`src/rtl/calc_pkg.sv`:
```
// Shared calculator types, limits and the two's-complement helper used by the
// number-entry front end.
package calc_pkg;

  localparam int unsigned VAL_W       = 8;
  localparam int unsigned CAND_W      = 12;
  localparam int unsigned DIGIT_W     = 4;
  localparam int unsigned COUNT_W     = 2;
  localparam int unsigned MAX_POS     = 127;
  localparam int unsigned MAX_NEG_MAG = 128;
  localparam int unsigned MAX_DIGITS  = 3;
  localparam int unsigned BCD_MAX     = 9;

  typedef enum logic [1:0] {
    IDLE  = 2'd0,
    ENTRY = 2'd1,
    DONE  = 2'd2
  } entry_state_e;

  // One-cycle press pulses from the four debounced buttons.
  typedef struct packed {
    logic clear;
    logic enter;
    logic sign;
    logic digit;
  } key_pulse_t;

  function automatic logic [VAL_W-1:0] to_twos(input logic [VAL_W-1:0] mag,
                                                input logic             neg);
    return neg ? (~mag + VAL_W'(1)) : mag;
  endfunction

endpackage

```
`src/rtl/btn_debounce.sv`:
```
// Two-flop synchroniser, stability counter and press-edge pulse for one
// active-low pushbutton.
module btn_debounce #(
  parameter int unsigned DEBOUNCE_CYCLES = 500000
) (
  input  logic clk,
  input  logic reset,
  input  logic key_n,
  output logic press
);

  localparam int unsigned CNT_W = (DEBOUNCE_CYCLES > 1) ? $clog2(DEBOUNCE_CYCLES) : 1;
  localparam logic [CNT_W-1:0] CNT_MAX = CNT_W'(DEBOUNCE_CYCLES - 1);

  logic             sync_a;
  logic             sync_b;
  logic             stable;
  logic             stable_d;
  logic             armed;
  logic [CNT_W-1:0] cnt;

  // Synchroniser flops reset to the pressed level so a key held through reset
  // is never mistaken for a fresh press; armed only sets once a release is seen.
  always_ff @(posedge clk) begin
    if (reset) begin
      sync_a   <= 1'b0;
      sync_b   <= 1'b0;
      stable   <= 1'b1;
      stable_d <= 1'b1;
      armed    <= 1'b0;
      cnt      <= '0;
      press    <= 1'b0;
    end else begin
      sync_a   <= key_n;
      sync_b   <= sync_a;
      stable_d <= stable;
      if (sync_b != stable) begin
        if (cnt == CNT_MAX) begin
          stable <= sync_b;
          cnt    <= '0;
        end else begin
          cnt <= cnt + CNT_W'(1);
        end
      end else begin
        cnt <= '0;
      end
      if (sync_b && stable) begin
        armed <= 1'b1;
      end
      press <= armed & stable_d & ~stable;
    end
  end

endmodule

```
`src/rtl/num_entry.sv`:
```
// Signed 8-bit operand entry from BCD switches and pushbuttons, with a
// valid/ready hand-off of the committed value.
module num_entry
  import calc_pkg::*;
#(
  parameter int unsigned DEBOUNCE_CYCLES = 500000
) (
  input  logic               clk,
  input  logic               reset,
  input  logic [DIGIT_W-1:0] sw_digit,
  input  logic               key_digit_n,
  input  logic               key_sign_n,
  input  logic               key_enter_n,
  input  logic               key_clear_n,
  output logic [VAL_W-1:0]   entry_value,
  output logic               entry_active,
  output logic [COUNT_W-1:0] digit_count,
  output logic               err,
  output logic [VAL_W-1:0]   out_value,
  output logic               out_valid,
  input  logic               out_ready
);

  logic p_digit;
  logic p_sign;
  logic p_enter;
  logic p_clear;
  key_pulse_t pulse;

  btn_debounce #(.DEBOUNCE_CYCLES(DEBOUNCE_CYCLES)) u_digit (
    .clk(clk), .reset(reset), .key_n(key_digit_n), .press(p_digit));
  btn_debounce #(.DEBOUNCE_CYCLES(DEBOUNCE_CYCLES)) u_sign (
    .clk(clk), .reset(reset), .key_n(key_sign_n), .press(p_sign));
  btn_debounce #(.DEBOUNCE_CYCLES(DEBOUNCE_CYCLES)) u_enter (
    .clk(clk), .reset(reset), .key_n(key_enter_n), .press(p_enter));
  btn_debounce #(.DEBOUNCE_CYCLES(DEBOUNCE_CYCLES)) u_clear (
    .clk(clk), .reset(reset), .key_n(key_clear_n), .press(p_clear));

  assign pulse = {p_clear, p_enter, p_sign, p_digit};

  entry_state_e       state_q;
  entry_state_e       state_d;
  logic [VAL_W-1:0]   mag_q;
  logic [VAL_W-1:0]   mag_d;
  logic               neg_q;
  logic               neg_d;
  logic [COUNT_W-1:0] cnt_d;
  logic               err_d;
  logic [VAL_W-1:0]   out_value_d;
  logic               out_valid_d;
  logic [CAND_W-1:0]  cand;
  logic [CAND_W-1:0]  lim;

  always_ff @(posedge clk) begin
    if (reset) begin
      state_q <= IDLE;
    end else begin
      state_q <= state_d;
    end
  end

  // Next state and next datapath values; a single pulse acts per cycle,
  // clear first, then enter, sign, digit.
  always_comb begin
    state_d     = state_q;
    mag_d       = mag_q;
    neg_d       = neg_q;
    cnt_d       = digit_count;
    err_d       = err;
    out_value_d = out_value;
    out_valid_d = out_valid;
    cand        = CAND_W'(mag_q) * CAND_W'(10) + CAND_W'(sw_digit);
    lim         = neg_q ? CAND_W'(MAX_NEG_MAG) : CAND_W'(MAX_POS);

    if (pulse.clear) begin
      state_d     = IDLE;
      mag_d       = '0;
      neg_d       = 1'b0;
      cnt_d       = '0;
      err_d       = 1'b0;
      out_valid_d = 1'b0;
    end else begin
      case (state_q)
        IDLE, ENTRY: begin
          if (pulse.enter) begin
            if (state_q == ENTRY) begin
              out_value_d = to_twos(mag_q, neg_q);
              out_valid_d = 1'b1;
              state_d     = DONE;
            end
          end else if (pulse.sign) begin
            // -128 has no positive counterpart in 8 bits
            if (neg_q && (mag_q == VAL_W'(MAX_NEG_MAG))) begin
              err_d = 1'b1;
            end else begin
              neg_d = ~neg_q;
            end
          end else if (pulse.digit) begin
            if ((sw_digit > DIGIT_W'(BCD_MAX)) ||
                (digit_count == COUNT_W'(MAX_DIGITS)) ||
                (cand > lim)) begin
              err_d = 1'b1;
            end else begin
              mag_d   = cand[VAL_W-1:0];
              cnt_d   = digit_count + COUNT_W'(1);
              state_d = ENTRY;
            end
          end
        end
        DONE: begin
          if (out_valid && out_ready) begin
            out_valid_d = 1'b0;
            mag_d       = '0;
            neg_d       = 1'b0;
            cnt_d       = '0;
            err_d       = 1'b0;
            state_d     = IDLE;
          end
        end
        default: begin
          state_d = IDLE;
        end
      endcase
    end
  end

  // Datapath and output registers; display outputs follow the next-state values.
  always_ff @(posedge clk) begin
    if (reset) begin
      mag_q        <= '0;
      neg_q        <= 1'b0;
      digit_count  <= '0;
      err          <= 1'b0;
      out_value    <= '0;
      out_valid    <= 1'b0;
      entry_value  <= '0;
      entry_active <= 1'b0;
    end else begin
      mag_q        <= mag_d;
      neg_q        <= neg_d;
      digit_count  <= cnt_d;
      err          <= err_d;
      out_value    <= out_value_d;
      out_valid    <= out_valid_d;
      entry_value  <= to_twos(mag_d, neg_d);
      entry_active <= (cnt_d != '0);
    end
  end

endmodule

```
`config.mk`:
```
export PLATFORM = ihp-sg13g2
export DESIGN_NAME = num_entry
export DESIGN_NICKNAME = d
export VERILOG_FILES = /design/src/rtl/calc_pkg.sv /design/src/rtl/btn_debounce.sv /design/src/rtl/num_entry.sv
export SDC_FILE = /design/constraint.sdc
export NUM_CORES = 1
export LEC_CHECK = 0
export BUFFER_PORTS_ARGS = -buffer_cell sg13g2_buf_2
export CAP_MARGIN = 20
export CORE_MARGIN = 20
export CORE_UTILIZATION = 45
export DETAILED_ROUTE_END_ITERATION = 7
export MAX_ROUTING_LAYER = Metal4
export PLACE_DENSITY = 0.62
export SLEW_MARGIN = 20
export SYNTH_ARGS = -nofsm -noshare
export SYNTH_HDL_FRONTEND = slang
export SYNTH_SLANG_ARGS = --single-unit
```
`constraint.sdc`:
```
create_clock -name clk -period 4.2 [get_ports clk]
set_input_delay 0.84 -clock clk [delete_from_list [all_inputs] [get_ports clk]]
set_output_delay 0.84 -clock clk [all_outputs]
set_load 0.02 [all_outputs]
```
# Word level (Yosys, flattened, before mapping)
# Cells that the tools add are included.
# classes
n_reduce_logical,25
mux,40
div_mod_pow,0
eq_ne,23
magnitude_cmp,2
shifts,0
addsub,8
bitwise_logic,20
mul,1
# op_table
cell,count
$add 19x1->19 const B,4
$eq 19x19->1 const B,4
$mux 8,9
$mux 2,12
$add 8x1->8 const B,2
$not 8->8,2
$pmux 8 s2,1
$mux 1,13
$add 12x4->12,1
$gt 12x8->1,1
$reduce_or 3->1,4
$mul 8x3->11 const B,1
$not 1->1,10
$ne 3x2->1 const B,3
$and 1x1->1,8
$eq 8x8->1 const B,1
$pmux 2 s2,2
$reduce_and 2->1,4
$reduce_and 4->1,2
$logic_and 1x1->1,6
$ne 2x2->1 const B,3
$ne 3x1->1 const B,2
$ne 3x3->1 const B,2
$pmux 1 s2,3
12 further kinds,19
# word_totals
word_cells,156
rom_bits,0
latch_bits,0
register_bits,132
n_memories,0
out_inout_bits,21
mem_bits_rw,0
inputBits,11

# Logic depth before layout (Yosys ltp)
# depth
word_depth,13
ltp_mapped,14

# Modules after synthesis
# Synthesis repeated with hierarchy kept, for this count alone.
# unflattened
cells_unflattened,729
area_unflattened_um2,12566.4
# by_module_without_submodules
mod,cells_per_inst,seq_area_each_um2,area_each_um2,instances
btn_debounce,107,1224.7,2090.2,4
num_entry,301,1518.7,4205.7,1

# Worst setup path before layout
# Ideal clock, no wire load.
# synth_timing
kind,input -> register
from,input sw_digit[3]
to,register entry_value[7]
required_time_ns,4.083
arrival_time_ns,2.411
setup_slack_ns,1.672
cell_stages,11
cell_sequence,buf_4 > inv_1 > a221oi_1 > nor2_2 > xor2_1 > a221oi_1 > nor3_2 > nor4_2 > a21o_2 > and3_2 > a21o_1
# synth_via
elab_chain_len,12
word_cells_on_any_way,14
classes_between,add/sub: 2; order compare: 2; mux: 7; bitwise: 1; reduce/logical: 2
# synth_lines
item,line,rtl
from (decl),num_entry.sv:10,"input logic [DIGIT_W-1:0] sw_digit,"
$add 12x4->12 or $gt 4x4->1 (tied branches),"num_entry.sv:72, num_entry.sv:99",
$gt 12x8->1 or $logic_or 1x1->1 (tied branches),"num_entry.sv:101, num_entry.sv:99",
$logic_or 1x1->1,num_entry.sv:100,(digit_count == COUNT_W'(MAX_DIGITS)) ||
$mux 8 (*),num_entry.sv:99,if ((sw_digit > DIGIT_W'(BCD_MAX)) ||
$mux 8 (*),num_entry.sv:98,end else if (pulse.digit) begin
$mux 8 (*),num_entry.sv:91,end else if (pulse.sign) begin
$mux 8 (*),num_entry.sv:85,if (pulse.enter) begin
$pmux 8 s2 (*),num_entry.sv:83,case (state_q)
$mux 8 (*),num_entry.sv:75,if (pulse.clear) begin
$not 8->8,calc_pkg.sv:30,return neg ? (~mag + VAL_W'(1)) : mag;
$add 8x1->8,calc_pkg.sv:30,
$mux 8 (*),calc_pkg.sv:30,
to (signal assigned),num_entry.sv:145,"entry_value <= to_twos(mag_d, neg_d);"
to (decl),num_entry.sv:15,"output logic [VAL_W-1:0] entry_value,"
# Mark *: on every way between the ends. The rest lies on a longest branch, timed or not.
# A chain may end at the register's enable or synchronous reset.

# Worst setup path after layout
# layout_timing
from,input sw_digit[2]
to,register entry_value[7]
# Same word-level chain as after synthesis.

==> results.json <==
{
  "status": "complete, but fails checks",
  "violations": "fanout limit",
  "synthXorXnorAreaFrac_pct": 11.3,
  "synth-simple-area-share_pct": 25.5,
  "drive_gt1_share_pct": 9.33,
  "insertion_delay_ns": 0.37,
  "fin_hold_ws_ns": 0.254,
  "cts_tree": "done",
  "ios": 32,
  "antenna_found_initial": 0,
  "cp_num_buf_inv": 1,
  "yosys_most_used_dff": "dfrbpq_1",
  "slew_headroom_pct": 82.9,
  "n_antenna_cell": 0,
  "finalHoldViolCount": 0,
  "syn2layout_area_growth_pct": 20.1,
  "wl_um": 20700,
  "post-cts-setup-buffers": 0,
  "port_buffers": 31,
  "h-tree-depth": 5,
  "multi_input_area_mm2": 0.00564,
  "die-width_um": 208,
  "rsz0062_at_grt": "no",
  "seq_area_frac_synth_pct": 50.5,
  "drt_iter0_markers": 280,
  "cp.arrival_ns": 2.91,
  "drv_fanout": 1,
  "synth_comb_area_leader": "simple AND/OR/NAND/NOR gates",
  "powerDensity_mw_per_mm2": 219,
  "ant_nets": 0,
  "hp-class": "reg -> reg",
  "dp_hpwl_um": 15500,
  "wl_metal3_um": 8540,
  "fin_crit_sh_pct": 63.4,
  "cts_buffers": 49,
  "required_ns": 4.45,
  "taps": 0,
  "hold_buffers": 0,
  "drt-metal2-wl_um": 11500,
  "fillerInstances": 1496,
  "die-area_mm2": 0.0433,
  "p_leak_uw": 0.825,
  "crit_top_cell": "a221oi_1",
  "cts_buffer_depth": 3,
  "synth_mux_area_share_pct": 0.143,
  "path_max_fanout": 8,
  "vdd_drop_max_v": 0.00531,
  "synth_cell_types": 38,
  "grt_pass1_wl_um": 33900,
  "netlist_instances": 774,
  "core_mm2": 0.0272,
  "start_kind": "input pin",
  "ys_warn_count": 1,
  "grt_max_degree": 17,
  "grt-ovfl-total": 0,
  "drv_slew": 0,
  "viasPerCell": 5.58,
  "setup_viol": 0,
  "grtUsageTotal_pct": 9.25,
  "rows": 43,
  "path_delay_family": "compound AO/OA/AOI/OAI gates",
  "start_util_pct": 46.6,
  "fmax_mhz": 376,
  "drc": 0,
  "slowest_stage": "nor4_2",
  "critical_path_class": "in -> reg",
  "cts-root-buf": "buf_8",
  "post_cts_resized": 0,
  "cp_cell_sequence": "buf_2 -> nand3_1 -> a221oi_1 -> nor2_2 -> xor2_1 -> a221oi_1 -> nor3_2 -> nor4_2 -> a221oi_1 -> a221oi_1 -> a21o_1",
  "tightest_slew_ns": 0.430,
  "end_kind": "flop",
  "synth-compound-area-share_pct": 7.40,
  "clock-skew-final_ns": 0.0108,
  "yosys_register_bits": 131,
  "synth_area_mm2": 0.0127,
  "avgSynthCellArea_um2": 16.4,
  "gp_congestion": 0.604,
  "vias": 5440,
  "cts_num_sinks": 131,
  "finalCriticalPeriod_ns": 2.66,
  "seq_area_mm2": 0.00642,
  "wl_per_cell_um": 21.3,
  "grt_pass1_vias": 5594,
  "die_y_um": 208,
  "cap_violations": 0,
  "first_pass_iters": 5,
  "clkTransAtPathRegs_ns": 0.02,
  "setup_tns_ns": 0,
  "wl_metal4_um": 723,
  "cpPeakStageDelay_ns": 0.40,
  "nNetsFinal": 985
}
-- worst register-to-register path: cells and delay by family, from the launching register on --
kind / cells / stage delay, ns
simple gates: 5 / 1.03
compound gates: 5 / 0.77
buf+inv: 2 / 0.35
flops: 1 / 0.20
-- layer usage --
metal | global-route usage, % | part of all wire (%) | vias up
Metal1 | - | - | 2956
Metal2 | 17.6 | 55 | 2351
Metal3 | 9.95 | 41 | 133
Metal4 | 0 | 3.5 | 0
Metal5 | - | 0 | -
-- cell type report --
class | count | area share [%]
Tie cell | 131 | 6.24
Multi-Input combinational cell | 561 | 37.0
Clock inverter | 3 | 0.107
Timing Repair Buffer | 63 | 3.37
Clock buffer | 49 | 9.87
Sequential cell | 131 | 42.1
Inverter | 37 | 1.34
-- through the flow --
step | worst slack [ns] | std cells | utilization (%) | cell area, um2 | total power (uW)
6_report | 1.54 | 975 | 56.0 | 15200 | 3350
4_1_cts | 1.61 | 975 | 56.0 | 15200 | 3360
5_1_grt | 1.45 | 975 | 56.0 | 15200 | 3440
3_3_place_gp | 1.33 | 923 | 50.4 | 13700 | 1770
2_1_floorplan | 1.67 | 904 | - | 13600 | 1760
3_5_place_dp | 1.23 | 923 | 50.4 | 13700 | 1770
-- cells in the mapped netlist (2+ instances only) --
master    instances  area (um2)
or4_1             2        29.0
and3_1            8         102
a22oi_1          13         141
a21oi_1          34         308
buf_8             2        47.2
or2_1             8        72.6
or3_1             4        50.8
buf_1            31         225
nand2_1          55         399
nor3_1           11        99.8
nor4_2            2        43.5
nand3b_1          6        76.2
nand4_1          18         196
nor4_1           14         152
o21ai_1          24         218
xor2_1           38         552
nand2b_1         17         154
nor2_1          140        1020
nor2b_1          10        90.7
xnor2_1          61         885
and2_1           21         191
dfrbpq_1        131        6420
inv_1            35         191
buf_4             4        58.1
a21o_2            2        29.0
nand3_1          38         345
a21o_1           10         127
and4_1           11         160
a221oi_1          8         116
inv_2             2        14.5
nor2_2            2        21.8
buf_2             6        54.4
-- state kept, by name, indices dropped and copies added, names as in the netlist, 2 cells and up --
signal and cells:
digit_count 2, entry_value 8, state_q 2, u_enter.cnt 19, out_value 8, u_digit.cnt 19
mag_q 7, u_clear.cnt 19, u_sign.cnt 19
-- cell families (layout without fill, tap and decap cells) --
logic type                count (synthesis)  after routing
and+or+nand+nor                         370            370
muxes                                     1              1
buffers and inverters                    81            152
AOI/OAI and AO/OA                        91             91
DFF                                     131            131
xor gates and xnor gates                 99             99
other                                     1            131
-- where the power goes --
group          internal (uW)  switching [uW]  total, uW
sequential              1700            7.98       1700
clock                   1130             455       1590
combinational           16.5            40.1       56.7
total                   2840             503       3350
-- placed cells by master (no fill, tap or decap), drive strengths merged, types with 24 or more instances in the layout --
master	Yosys	final
nor2	142	142
dfrbpq	131	131
tiehi	1	131
buf	44	112
xnor2	61	61
nand2	55	55
inv	37	40
xor2	38	38
nand3	38	38
a21oi	34	34
o21ai	24	24
-- final timing paths --
check                                      from              to  slack (ns)  cells past startpoint
worst max-delay path                sw_digit[2]  entry_value[7]        1.54                     11
worst min-delay path            u_sign.stable_d    u_sign.press        0.25                      2
worst max register to register   entry_value[0]  entry_value[7]        1.74                     12
worst min register to register  u_sign.stable_d    u_sign.press        0.25                      2
Note: power is estimated with default switching activity, not from simulation.
